### src/rtl/reduce_unit.sv
// reduce_unit: folds every beat of a valid/ready frame into one result bit.
//
// Each beat's WIDTH bits are reduced with the base op of the frame's mode:
//   AND for modes 0 and 3, XOR for modes 2 and 5, OR for modes 1, 4, 6 and 7.
// The per-beat bits are then folded into an accumulator using the same op.
// Modes 3-7 invert the final result.
// The mode is captured on the first beat of a frame. The result for the beat
// with in_last=1 is registered and presented one cycle later. It is held
// until out_ready is seen high.
//
// Optional feature: define REDUCE_UNIT_BEAT_COUNT_EN to count accepted beats
// per frame. The count saturates at 2**CNT_W-1 and is reported on out_count.
// Without the macro, out_count is tied to 0.
//
// Ports:
//   clk       - clock, rising edge
//   rst       - synchronous active-high reset
//   in_valid  - input beat valid
//   in_ready  - unit accepts a beat this cycle
//   in_data   - input word, WIDTH bits
//   in_last   - beat is last of its frame
//   mode      - op select, captured on the first beat of a frame
//   out_valid - frame result valid
//   out_ready - downstream accepts the result
//   out_data  - frame reduction result
//   out_count - beats in the reported frame, CNT_W bits
module reduce_unit #(
    parameter int unsigned WIDTH = 3,
    parameter int unsigned CNT_W = 4
) (
    input  logic             clk,
    input  logic             rst,
    input  logic             in_valid,
    output logic             in_ready,
    input  logic [WIDTH-1:0] in_data,
    input  logic             in_last,
    input  logic [2:0]       mode,
    output logic             out_valid,
    input  logic             out_ready,
    output logic             out_data,
    output logic [CNT_W-1:0] out_count
);

    typedef enum logic [1:0] {
        StIdle,
        StAccum,
        StHold
    } state_e;

    state_e     state_q, state_d;
    logic [2:0] mode_q, mode_d;
    logic       acc_q, acc_d;
    logic       out_valid_q, out_valid_d;
    logic       out_data_q, out_data_d;

    logic       accept;
    logic       first_beat;
    logic [2:0] eff_mode;
    logic       sel_and, sel_xor;
    logic       beat_red;
    logic       fold;
    logic       result;

    assign in_ready  = !out_valid_q || out_ready;
    assign accept    = in_valid && in_ready;
    assign out_valid = out_valid_q;
    assign out_data  = out_data_q;

    // Any beat that arrives outside ACCUM opens a new frame.
    assign first_beat = (state_q != StAccum);
    assign eff_mode   = first_beat ? mode : mode_q;

    always_comb begin
        sel_and = (eff_mode == 3'd0) || (eff_mode == 3'd3);
        sel_xor = (eff_mode == 3'd2) || (eff_mode == 3'd5);

        if (sel_and) begin
            beat_red = &in_data;
        end else if (sel_xor) begin
            beat_red = ^in_data;
        end else begin
            beat_red = |in_data;
        end

        // Folding into the identity is the beat itself.
        if (first_beat) begin
            fold = beat_red;
        end else if (sel_and) begin
            fold = acc_q & beat_red;
        end else if (sel_xor) begin
            fold = acc_q ^ beat_red;
        end else begin
            fold = acc_q | beat_red;
        end

        result = fold ^ (eff_mode >= 3'd3);
    end

    always_comb begin
        state_d     = state_q;
        mode_d      = mode_q;
        acc_d       = acc_q;
        out_valid_d = out_valid_q;
        out_data_d  = out_data_q;

        if (out_valid_q && out_ready) begin
            out_valid_d = 1'b0;
            if (state_q == StHold) begin
                state_d = StIdle;
            end
        end

        if (accept) begin
            if (in_last) begin
                out_valid_d = 1'b1;
                out_data_d  = result;
                acc_d       = 1'b0;
                state_d     = StHold;
            end else begin
                acc_d   = fold;
                mode_d  = eff_mode;
                state_d = StAccum;
            end
        end
    end

    always_ff @(posedge clk) begin
        if (rst) begin
            state_q     <= StIdle;
            mode_q      <= 3'd0;
            acc_q       <= 1'b0;
            out_valid_q <= 1'b0;
            out_data_q  <= 1'b0;
        end else begin
            state_q     <= state_d;
            mode_q      <= mode_d;
            acc_q       <= acc_d;
            out_valid_q <= out_valid_d;
            out_data_q  <= out_data_d;
        end
    end

`ifdef REDUCE_UNIT_BEAT_COUNT_EN
    logic [CNT_W-1:0] cnt_q, cnt_d;
    logic [CNT_W-1:0] out_count_q, out_count_d;
    logic [CNT_W-1:0] cnt_next;

    always_comb begin
        if (first_beat) begin
            cnt_next = CNT_W'(1);
        end else if (cnt_q == {CNT_W{1'b1}}) begin
            cnt_next = cnt_q;
        end else begin
            cnt_next = cnt_q + CNT_W'(1);
        end

        cnt_d       = cnt_q;
        out_count_d = out_count_q;
        if (accept) begin
            if (in_last) begin
                out_count_d = cnt_next;
                cnt_d       = '0;
            end else begin
                cnt_d = cnt_next;
            end
        end
    end

    always_ff @(posedge clk) begin
        if (rst) begin
            cnt_q       <= '0;
            out_count_q <= '0;
        end else begin
            cnt_q       <= cnt_d;
            out_count_q <= out_count_d;
        end
    end

    assign out_count = out_count_q;
`else
    assign out_count = '0;
`endif

endmodule

### config.mk
export PLATFORM = asap7
export DESIGN_NAME = reduce_unit
export DESIGN_NICKNAME = d
export VERILOG_FILES = /design/src/rtl/reduce_unit.sv
export SDC_FILE = /design/constraint.sdc
export NUM_CORES = 1
export LEC_CHECK = 0
export ABC_AREA = 1
export BUFFER_PORTS_ARGS = -buffer_cell BUFx2_ASAP7_75t_R
export CORE_MARGIN = 2
export CORE_UTILIZATION = 35
export CORNER = TC
export CTS_CLUSTER_DIAMETER = 30
export DETAILED_ROUTE_END_ITERATION = 10
export PLACE_DENSITY = 0.6
export SETUP_SLACK_MARGIN = 50.0
export SKIP_CTS_REPAIR_TIMING = 1
export SLEW_MARGIN = 30
export SYNTH_ARGS = -nofsm -noshare
export SYNTH_HDL_FRONTEND = slang
export SYNTH_SLANG_ARGS = --single-unit
### constraint.sdc
# times in ps, capacitances in fF
create_clock -name clk -period 280 [get_ports clk]
set_input_delay 28 -clock clk [delete_from_list [all_inputs] [get_ports clk]]
set_output_delay 28 -clock clk [all_outputs]
set_load 3 [all_outputs]
### Yosys cells after proc, flatten, opt, wreduce, memory -nomap -nowiden

Cells that the tools add are included.

| storage, ports and cells | value |
|---|---|
| register bits after elaboration | 8 |
| bits in read-only memories | 0 |
| latch bits | 0 |
| RAM bits | 0 |
| memories | 0 |
| bits of input ports | 11 |
| logic and storage cells | 45 |
| output and inout bits | 7 |

| operators by class | value |
|---|---|
| shift operators | 0 |
| equal/unequal tests | 5 |
| add/sub/neg operators | 0 |
| multiply operators | 0 |
| reductions and logical operators | 15 |
| bitwise gates (word level) | 5 |
| divide/modulo/power cells | 0 |
| magnitude comparators | 1 |
| muxes and demuxes | 14 |

Operators with widths:

| kind | count |
|---|---|
| 1-bit 2-to-1 mux | 9 |
| 2-bit 2-to-1 mux | 4 |
| 3-bit by 2-bit equality test with 1-bit output (second input constant) | 2 |
| 2-bit AND reduction | 3 |
| 2-bit nonzero test | 2 |
| 3-bit equality test (second input constant) | 1 |
| 3-bit by 2-bit greater-or-equal comparator with 1-bit output (second input constant) | 1 |
| 3-bit zero test | 1 |
| 1-bit logical OR | 3 |
| 3-bit 2-to-1 mux | 1 |
| 3-bit AND reduction | 1 |
| 3-bit OR reduction | 1 |
| 3-bit XOR reduction | 1 |
| 2-bit equality test (second input constant) | 1 |
| 1-bit logical AND | 2 |
| 2-bit by 1-bit != test with 1-bit output (second input constant) | 1 |
| 1-bit bitwise XOR | 2 |
| 1-bit AND | 1 |
| 1-bit zero test | 1 |
| 1-bit NOT | 1 |
| 1-bit bitwise OR | 1 |

### Longest topological paths before layout

Gate-level depths: netlist (run 1).

| logic depth | value |
|---|---|
| depth after elaboration | 11 |
| depth in mapped cells | 13 |
| gate-level depth less buffers | 12 |

### Worst setup path before layout (run 1)

No wires, ideal clock.

| path | value |
|---|---|
| kind | reg2reg |
| from | register state_q[0] |
| to | register out_data_q, in the netlist out_data |
| buffers on the path | 1 |
| arrival | 263.7 ps |
| cell stages (with the launch flop) | 13 |
| data required time | 259.4 ps |
| path slack | -4.3 ps |
| library setup time | 20.6 ps |
| clock period less this slack | 284.3 ps |
| cells stage by stage | DFFHQNx1 BUFx12f INVx8 NAND3x1 NAND2x2 NAND2x1 INVx2 OAI21x1 OAI21x1 NAND2x1 OAI21x1 AND2x2 OAI21x1 |

| between the ends | value |
|---|---|
| cells in the longest elaborated chain, start to end | 11 |
| elaborated cells on any way between the ends | 18 |
| those cells by class | 1 x order compare; 4 x eq/ne; 6 x mux; 4 x bitwise; 3 x reduce/logical |

RTL lines:

| element | RTL line | source |
|---|---|---|
| start, declared | 50 | `state_e state_q, state_d;` |
| start signal, assigned | 129 | `state_q <= StIdle;` |
| start signal, assigned | 135 | `state_q <= state_d;` |
| 2-bit by 1-bit != test with 1-bit output (*) | 70 | `assign first_beat = (state_q != StAccum);` |
| 3-bit 2-to-1 mux | 71 | `assign eff_mode = first_beat ? mode : mode_q;` |
| 3-bit by 2-bit equality test with 1-bit output or 3-bit equality test (tied branches) | 75 | `sel_xor = (eff_mode == 3'd2) \|\| (eff_mode == 3'd5);` |
| 1-bit logical OR | 75 |  |
| 1-bit 2-to-1 mux | 79 | `end else if (sel_xor) begin` |
| 1-bit 2-to-1 mux | 77 | `if (sel_and) begin` |
| 1-bit bitwise OR or 1-bit bitwise XOR (tied branches) | 93, 91 |  |
| 1-bit 2-to-1 mux | 90 | `end else if (sel_xor) begin` |
| 1-bit 2-to-1 mux | 88 | `end else if (sel_and) begin` |
| 1-bit 2-to-1 mux | 86 | `if (first_beat) begin` |
| 1-bit bitwise XOR (*) | 96 | `result = fold ^ (eff_mode >= 3'd3);` |
| end signal, assigned | 139 | `out_data_q <= out_data_d;` |
| end, declared | 54 | `logic out_data_q, out_data_d;` |

Every way passes the cells marked *; elsewhere a longest branch is shown, timed or not.
A chain may end at the register's enable or synchronous reset.

### Worst setup path in the final report (run 1)

Same ends and word-level chain as after synthesis.

==> impl_metrics.yaml, run 1 <==
sta:
  slew_violations: 0
  skew_ps: 2.36
  whs_ps: 5.55
  period_minus_slack_ps: 281
  fmax_mhz: 3550
  relSlewSlack_pct: 87.7
  final-setup-viol-count: 2
  worstMarginPinSlew_ps: 39.2
  fin_crit_sh_pct: 101
  hold_viol: 0
  grt_setup_unrepaired: "true"
  setup_slack_ps: -1.44
  finalSetupTns_ps: -2.75
place:
  post-dp-hpwl_um: 179
  place_area_um2: 13.9
  port_buffers: 13
  place_inst: 162
  place.gp.congestion: 0.501
routing:
  drc: 0
  viasPerCell: 5.10
  final_antenna_net_count: 0
  via_count: 841
  avgRoutedWirePerCell_um: 1.19
  totalWireLength_um: 196
  drtIter0Drc: 9
  first_pass_iters: 4
global_route:
  grt_overflow_total: 0
  grt_first_pass_wirelength_um: 338
  grt_pass1_vias: 816
  grt_max_degree: 7
  grt_util_all_layers_pct: 2.82
clocking:
  clk_latency_ps: 38
  path_clk_slew_ps: 16
  cts_tree: "built"
  clockBufferDepth: 2
  cts-buffers-inserted: 3
  root_buffer: "BUFx2"
  cts_max_level: 1
  cts_sinks: 8
finish:
  fin_util_pct: 47.4
  design_area_um2: 14.1
  instances_no_fill: 165
  finalNetCount: 138
  syn_to_final_growth_pct: 29.3
  drive_gt1_share_pct: 36.8
  fill_cells: 160
  antenna_cells: 0
worst_setup_path:
  critPathKind: "reg2reg"
  cp-start-kind: "flop"
  path_max_fanout: 4
  startpoint: "state_q[0]"
  reg2reg_from: "state_q[0]"
  cp_data_arrival_time_ps: 307
  required_ps: 306
  crit_path_end_kind: "flop"
synthesis:
  avgSynthCellArea_um2: 0.112
  ys_seq_elements: 8
  yosysSeqAreaShare_pct: 21.4
  yosysTopAreaCell: "DFFHQNx1"
  syn_area_um2: 10.9
  syn_inst: 97
  post_synth_main_area_contributors: "DFFHQNx1 21%, OAI21x1 21%, AOI21x1 9.6%"
  ys_types: 23
  ys.flop_type: "DFFHQNx1"
  async_flop_share_pct: 0
  synth.top_cell.area_share_pct: 21.4
  yosys_warnings: 1
floorplanning:
  io_pins: 18
  rows: 20
  die_x_um: 9.58
  die_area_um2: 91.8
  fp.dieH_um: 9.58
  start_util_pct: 36.7
  core_um2: 29.7
run:
  maxCapViolCount: 0
power_and_ir_drop:
  p_leak_uw: 0.0113
  ir_drop_v: 0.00270
  power_density_nw_per_um2: 8410
outcome:
  violations: "setup timing"
  status: "finished with violations"
min_path:
  hold_path.class: "in2reg"
  worstHoldStart: "rst"
-- cell usage after synthesis, types with 2 or more instances --
cell and instances:
OAI21x1 20, INVx1 17, AOI21x1 9, DFFHQNx1 8, AND3x1 5, NOR2x1 5, AO21x1 4, BUFx2 4
NAND2x1 4, AND2x2 3, INVx2 2, NAND2x2 2, NAND3x1 2, OA21x2 2, XOR2x2 2
-- per-layer routing --
metal / up-vias / global-route usage [%] / routed length [um]
M1: 360 / - / -
M2: 446 / 5.79 / 79
M3: 26 / 5.64 / 94
M4: 9 / 1.71 / 16
M5: 0 / 0.593 / 6
M6: 0 / 0 / 0
M7: - / 0 / 0
-- path summary, 6_finish.rpt --
kind	slack [ps]	to	cells past startpoint
max	-1	out_data	12
min	6	acc_q	2
max reg2reg	-1	out_data	12
min reg2reg	66	out_data	2
-- area by class of cell --
| cell class | instances | area (um^2) | area share, % |
|---|---|---|---|
| multi-input cells | 61 | 6.71 | 47.6 |
| flip-flops and latches | 8 | 2.33 | 16.5 |
| clock buffers | 3 | 0.219 | 1.55 |
| repair buffers | 28 | 2.38 | 16.9 |
| inverters | 21 | 1.12 | 7.96 |
| well taps | 40 | 1.17 | 8.27 |
| tie cells | 4 | 0.175 | 1.24 |
-- where the power goes --
part	leakage [uW]	internal [uW]	switching, uW
sequential	0.00180	37.4	1.67
combinational	0.00929	24.4	32.8
clock	0.000205	11.0	11.3
total	0.0113	72.7	45.8
-- worst max-delay path, cell delays in order (launching register included) --
cell and delay, ps:
DFFHQNx1 58, BUFx6f 24, INVx8 8, NAND3x1 18
NAND2x2 18, NAND2x1 22, INVx2 10, OAI21x1 19
OAI21x1 20, NAND2x1 17, OAI21x1 17, AND2x2 24
OAI21x1 11
-- cell families after synthesis --
family	share of synthesized area (%)
AO/OA/AOI/OAI	37.2
buffers and inverters	16.7
AND/OR/NAND/NOR	21.4
flip-flops	21.4
XOR/XNOR	2.94
other	0.401
-- per-stage QoR --
| step | total power (uW) | setup slack, ps |
|---|---|---|
| after global routing | 123 | -13.6 |
| after global placement | 97.1 | -2.54 |
| final | 119 | -1.44 |
| after detailed placement | 97.6 | -5.34 |
| after CTS | 119 | -1.50 |
| after floorplan | 83.8 | -4.32 |
-- cell usage in the layout, fill, tap and decap left out, types with 2 or more instances in the layout --
cell | synthesis | routed
OA21x2 | 2 | 2
BUFx3 | 0 | 13
AOI21x1 | 9 | 9
NAND3x1 | 2 | 2
AO21x1 | 4 | 4
XOR2x2 | 2 | 2
NOR2x1 | 5 | 5
AND2x2 | 3 | 3
INVx2 | 2 | 2
AND3x1 | 5 | 5
TIELOx1 | 1 | 4
INVx1 | 17 | 17
OAI21x1 | 20 | 20
BUFx2 | 4 | 16
BUFx6f | 1 | 2
NAND2x2 | 2 | 2
NAND2x1 | 4 | 4
DFFHQNx1 | 8 | 8
-- flip-flops by register name (all words and copies together), names as in the netlist --
register   flops
acc_q          1
out_valid      1
out_data       1
state_q        2
mode_q         3
Note: power is estimated with default switching activity, not from simulation.
==> run 2, diff against run 1 <==
Settings changed: CORE_UTILIZATION 35 to 49, PLACE_DENSITY 0.6 to 0.78.
==> impl_metrics.yaml, run 2 (synthesis gave the netlist of run 1 again) <==
place:
  place_ws_ps: -7.85
  place_area_um2: 13.6
  port_buffers: 13
  place.gp.congestion: 0.516
  place_inst: 153
  post-dp-hpwl_um: 182
sta:
  hold_viol: 0
  final-setup-viol-count: 2
  worstMarginPinSlew_ps: 37.9
  grt_setup_unrepaired: "true"
  fin_crit_sh_pct: 101
  fmax_mhz: 3530
  skew_ps: 1.91
  relSlewSlack_pct: 88.2
  slew_violations: 0
  setup_slack_ps: -3.69
  period_minus_slack_ps: 284
routing:
  viasPerCell: 5.40
  totalWireLength_um: 198
  drc: 0
  drtIter0Drc: 2
  avgRoutedWirePerCell_um: 1.27
  first_pass_iters: 2
  final_antenna_net_count: 0
  via_count: 843
floorplanning:
  die_area_um2: 76.0
  die_x_um: 8.72
  rows: 16
  fp.dieH_um: 8.72
  io_pins: 18
  core_um2: 20.1
  start_util_pct: 54.4
clocking:
  path_clk_slew_ps: 16
  cts_sinks: 8
  cts-buffers-inserted: 3
  clk_latency_ps: 37
  root_buffer: "BUFx2"
  cts_tree: "built"
  clockBufferDepth: 2
  cts_max_level: 1
global_route:
  gr-usage-m3_pct: 6.95
  grt_pass1_vias: 832
  grt_max_degree: 7
  grt_overflow_total: 0
  busiest_layer: "M3"
  grt_first_pass_wirelength_um: 348
  use_m2_pct: 6.69
  grt_util_all_layers_pct: 3.44
  grt_use_m4_pct: 1.64
finish:
  largestRegisters: "mode_q: 3 flops, state_q: 2 flops"
  syn_to_final_growth_pct: 26.3
  final_common_cell: "OAI21x1"
  finalNetCount: 137
  drive_gt1_share_pct: 36.3
  antenna_cells: 0
  design_area_um2: 13.8
  largest_reg_flops: 3
  instances_no_fill: 156
  layout_common_cells: "20 x OAI21x1, 17 x INVx1, 16 x BUFx2"
  largest-register: "mode_q"
  fill_cells: 126
worst_setup_path:
  cp_data_arrival_time_ps: 309
  required_ps: 305
  cp-start-kind: "flop"
  crit_path_end_kind: "flop"
  r2r_setup_slack_ps: -4
  path_max_fanout: 4
  critPathKind: "reg2reg"
power_and_ir_drop:
  ir_drop_v: 0.00243
  p_leak_uw: 0.0112
  power_density_nw_per_um2: 8570
run:
  maxCapViolCount: 0
min_path:
  hold_path.class: "in2reg"
outcome:
  violations: "setup timing"
  status: "finished with violations"
[run 2: cell types whose count changed in the layout (fill, tap and decap cells not counted)]
cell and change:
BUFx3 -1
[run 2: per-stage QoR]
stage               power, uW  utilization, %  TNS, ps  hold WS, ps
finish                    118            68.7    -7.07         5.64
global route              123            68.7    -31.0         4.75
detailed placement       97.0            67.6    -15.3         47.3
CTS                       118            68.7    -8.40         5.40
floorplan                83.8               -    -8.11         22.7
global placement         96.2            67.6    -8.83         46.7
[run 2: layout make-up]
class / count / area [um^2] / area share [%]
multi-input combinational: 61 / 6.71 / 48.7
sequential: 8 / 2.33 / 16.9
timing repair buffer: 27 / 2.29 / 16.6
inverter: 21 / 1.12 / 8.15
tap: 32 / 0.933 / 6.77
clock buffer: 3 / 0.219 / 1.59
tie: 4 / 0.175 / 1.27
[run 2: final timing paths]
check                                 from        to  cells past startpoint
worst max-delay path            state_q[0]     acc_q                     13
worst min register to register    out_data  out_data                      2
worst max register to register  state_q[0]     acc_q                     13
worst min-delay path                   rst     acc_q                      2
[run 2: critical path, stage by stage, from the launching register on]
cell and delay (ps):
DFFHQNx1 58, BUFx6f 24, INVx8 8, NAND3x1 17, NAND2x2 18, NAND2x1 22, INVx2 10, OAI21x1 19
OAI21x1 20, NAND2x1 17, OAI21x1 18, INVx1 14, NAND2x1 11, AOI21x1 12
[run 2: where the power goes]
group / total [uW] / switching [uW] / internal, uW
Clock: 22.1 / 11.2 / 11.0
Combinational: 56.7 / 32.9 / 23.8
Sequential: 39.2 / 1.75 / 37.4
[run 2: per-layer routing]
| layer | wire (um) | vias up |
|---|---|---|
| M1 | - | 358 |
| M2 | 71 | 430 |
| M3 | 99 | 40 |
| M4 | 18 | 15 |
| M5 | 9 | 0 |
| M6 | 0 | 0 |
| M7 | 0 | - |
==> run 3, diff against run 2 <==
Settings changed: PLACE_DENSITY 0.78 to 0.77.
Clock period 280 ps to 239 ps, I/O delays scaled along.
==> impl_metrics.yaml, run 3 (synthesis gave the netlist of run 1 again) <==
sta:
  period_minus_slack_ps: 290
  fin_crit_sh_pct: 121
  grt_setup_unrepaired: "true"
  worstMarginPinSlew_ps: 50.1
  slew_violations: 0
  skew_ps: 0.788
  finalSetupTns_ps: -100
  whs_ps: 1.42
  hold_viol: 0
  relSlewSlack_pct: 84.3
  setup_slack_ps: -50.9
  fmax_mhz: 3450
  final-setup-viol-count: 2
finish:
  final_common_cell: "BUFx3"
  largestRegisters: "mode_q: 3 flops, state_q: 2 flops"
  antenna_cells: 0
  design_area_um2: 14.9
  instances_no_fill: 165
  fill_cells: 118
  largest-register: "mode_q"
  syn_to_final_growth_pct: 36.4
  largest_reg_flops: 3
  finalNetCount: 146
  drive_gt1_share_pct: 45.1
  layout_common_cells: "21 x BUFx3, 20 x OAI21x1, 16 x BUFx2"
worst_setup_path:
  path_cells: "BUFx6f, INVx6, OAI21x1, OAI21x1, NAND2x2, INVx2, OAI21x1, OAI21x1, NAND2x1, OAI21x1, INVx1, NAND2x1, AOI21x1"
  cp-start-kind: "flop"
  path_common_cell: "OAI21x1"
  r2r_setup_slack_ps: -51
  critPathKind: "reg2reg"
  required_ps: 265
  crit_slowest_cell: "DFFHQNx1"
  path_max_fanout: 5
  path_delay_family: "compound AO/OA/AOI/OAI gates"
  crit_path_end_kind: "flop"
  slowest_delay_ps: 58
  cp_data_arrival_time_ps: 316
  path_buf_inv: 4
routing:
  via_count: 850
  drc: 0
  wl_m2_um: 78
  first_pass_iters: 3
  totalWireLength_um: 211
  route.m4.wl_um: 16
  viasPerCell: 5.15
  final_antenna_net_count: 0
  drtIter0Drc: 8
  avgRoutedWirePerCell_um: 1.28
  m3_length_um: 105
power_and_ir_drop:
  ir_drop_v: 0.00266
  p_leak_uw: 0.0127
  power_density_nw_per_um2: 9790
outcome:
  violations: "setup timing"
  status: "finished with violations"
run:
  maxCapViolCount: 0
floorplanning:
  start_util_pct: 54.4
  rows: 16
  die_x_um: 8.72
  fp.dieH_um: 8.72
  die_area_um2: 76.0
  io_pins: 18
  core_um2: 20.1
global_route:
  grt_pass1_vias: 837
  grt_max_degree: 7
  use_m2_pct: 6.60
  gr-usage-m3_pct: 7.63
  grt_first_pass_wirelength_um: 355
  grt_util_all_layers_pct: 3.54
  grt_use_m4_pct: 1.37
  busiest_layer: "M3"
  grt_overflow_total: 0
clocking:
  cts_sinks: 8
  cts_tree: "built"
  cts-buffers-inserted: 3
  cts_max_level: 1
  path_clk_slew_ps: 16
  root_buffer: "BUFx2"
  clk_latency_ps: 37
  clockBufferDepth: 2
place:
  post-dp-hpwl_um: 186
  place_area_um2: 14.4
  port_buffers: 13
  place.gp.congestion: 0.510
  place_inst: 161
  place_ws_ps: -59.0
min_path:
  hold_path.class: "in2reg"
## run 3: final cells by class
type                    instances  area (um^2)  area share [%]
clock buffers                   3        0.219            1.47
inverters                      21         1.20            8.04
multi-input cells              61         6.94            46.7
flip-flops and latches          8         2.33            15.7
well taps                      32        0.933            6.27
tie cells                       4        0.175            1.18
repair buffers                 36         3.08            20.7
## run 3: path summary, 6_finish.rpt
| check | cells after the start | end | start |
|---|---|---|---|
| max reg2reg | 13 | acc_q | state_q[1] |
| max | 13 | acc_q | state_q[1] |
| min reg2reg | 2 | out_data | out_data |
| min | 2 | acc_q | rst |
## run 3: where the power goes
group          internal (uW)  leakage [uW]  switching, uW
clock network           12.8      0.000205           13.4
registers               43.8       0.00180           2.04
logic                   32.3        0.0107           41.2
total                   89.0        0.0127           56.6
## run 3: routing by layer
metal	share of wire [%]	vias to the layer above
M5	4.7	0
M1	-	376
M7	0	-
M4	7.6	13
M6	0	0
M2	37	426
M3	50	35
## run 3: through the flow
step / utilization, % / power (uW)
6_report: 74.1 / 146
5_1_grt: 74.1 / 151
4_1_cts: 72.8 / 144
3_5_place_dp: 71.7 / 118
3_3_place_gp: 71.7 / 117
2_1_floorplan: - / 98.9
## run 3: worst register-to-register path: stages, from the launching register on
cell	delay (ps)
DFFHQNx1	58
BUFx6f	27
INVx6	11
OAI21x1	14
OAI21x1	25
NAND2x2	22
INVx2	9
OAI21x1	19
OAI21x1	21
NAND2x1	18
OAI21x1	18
INVx1	14
NAND2x1	11
AOI21x1	13
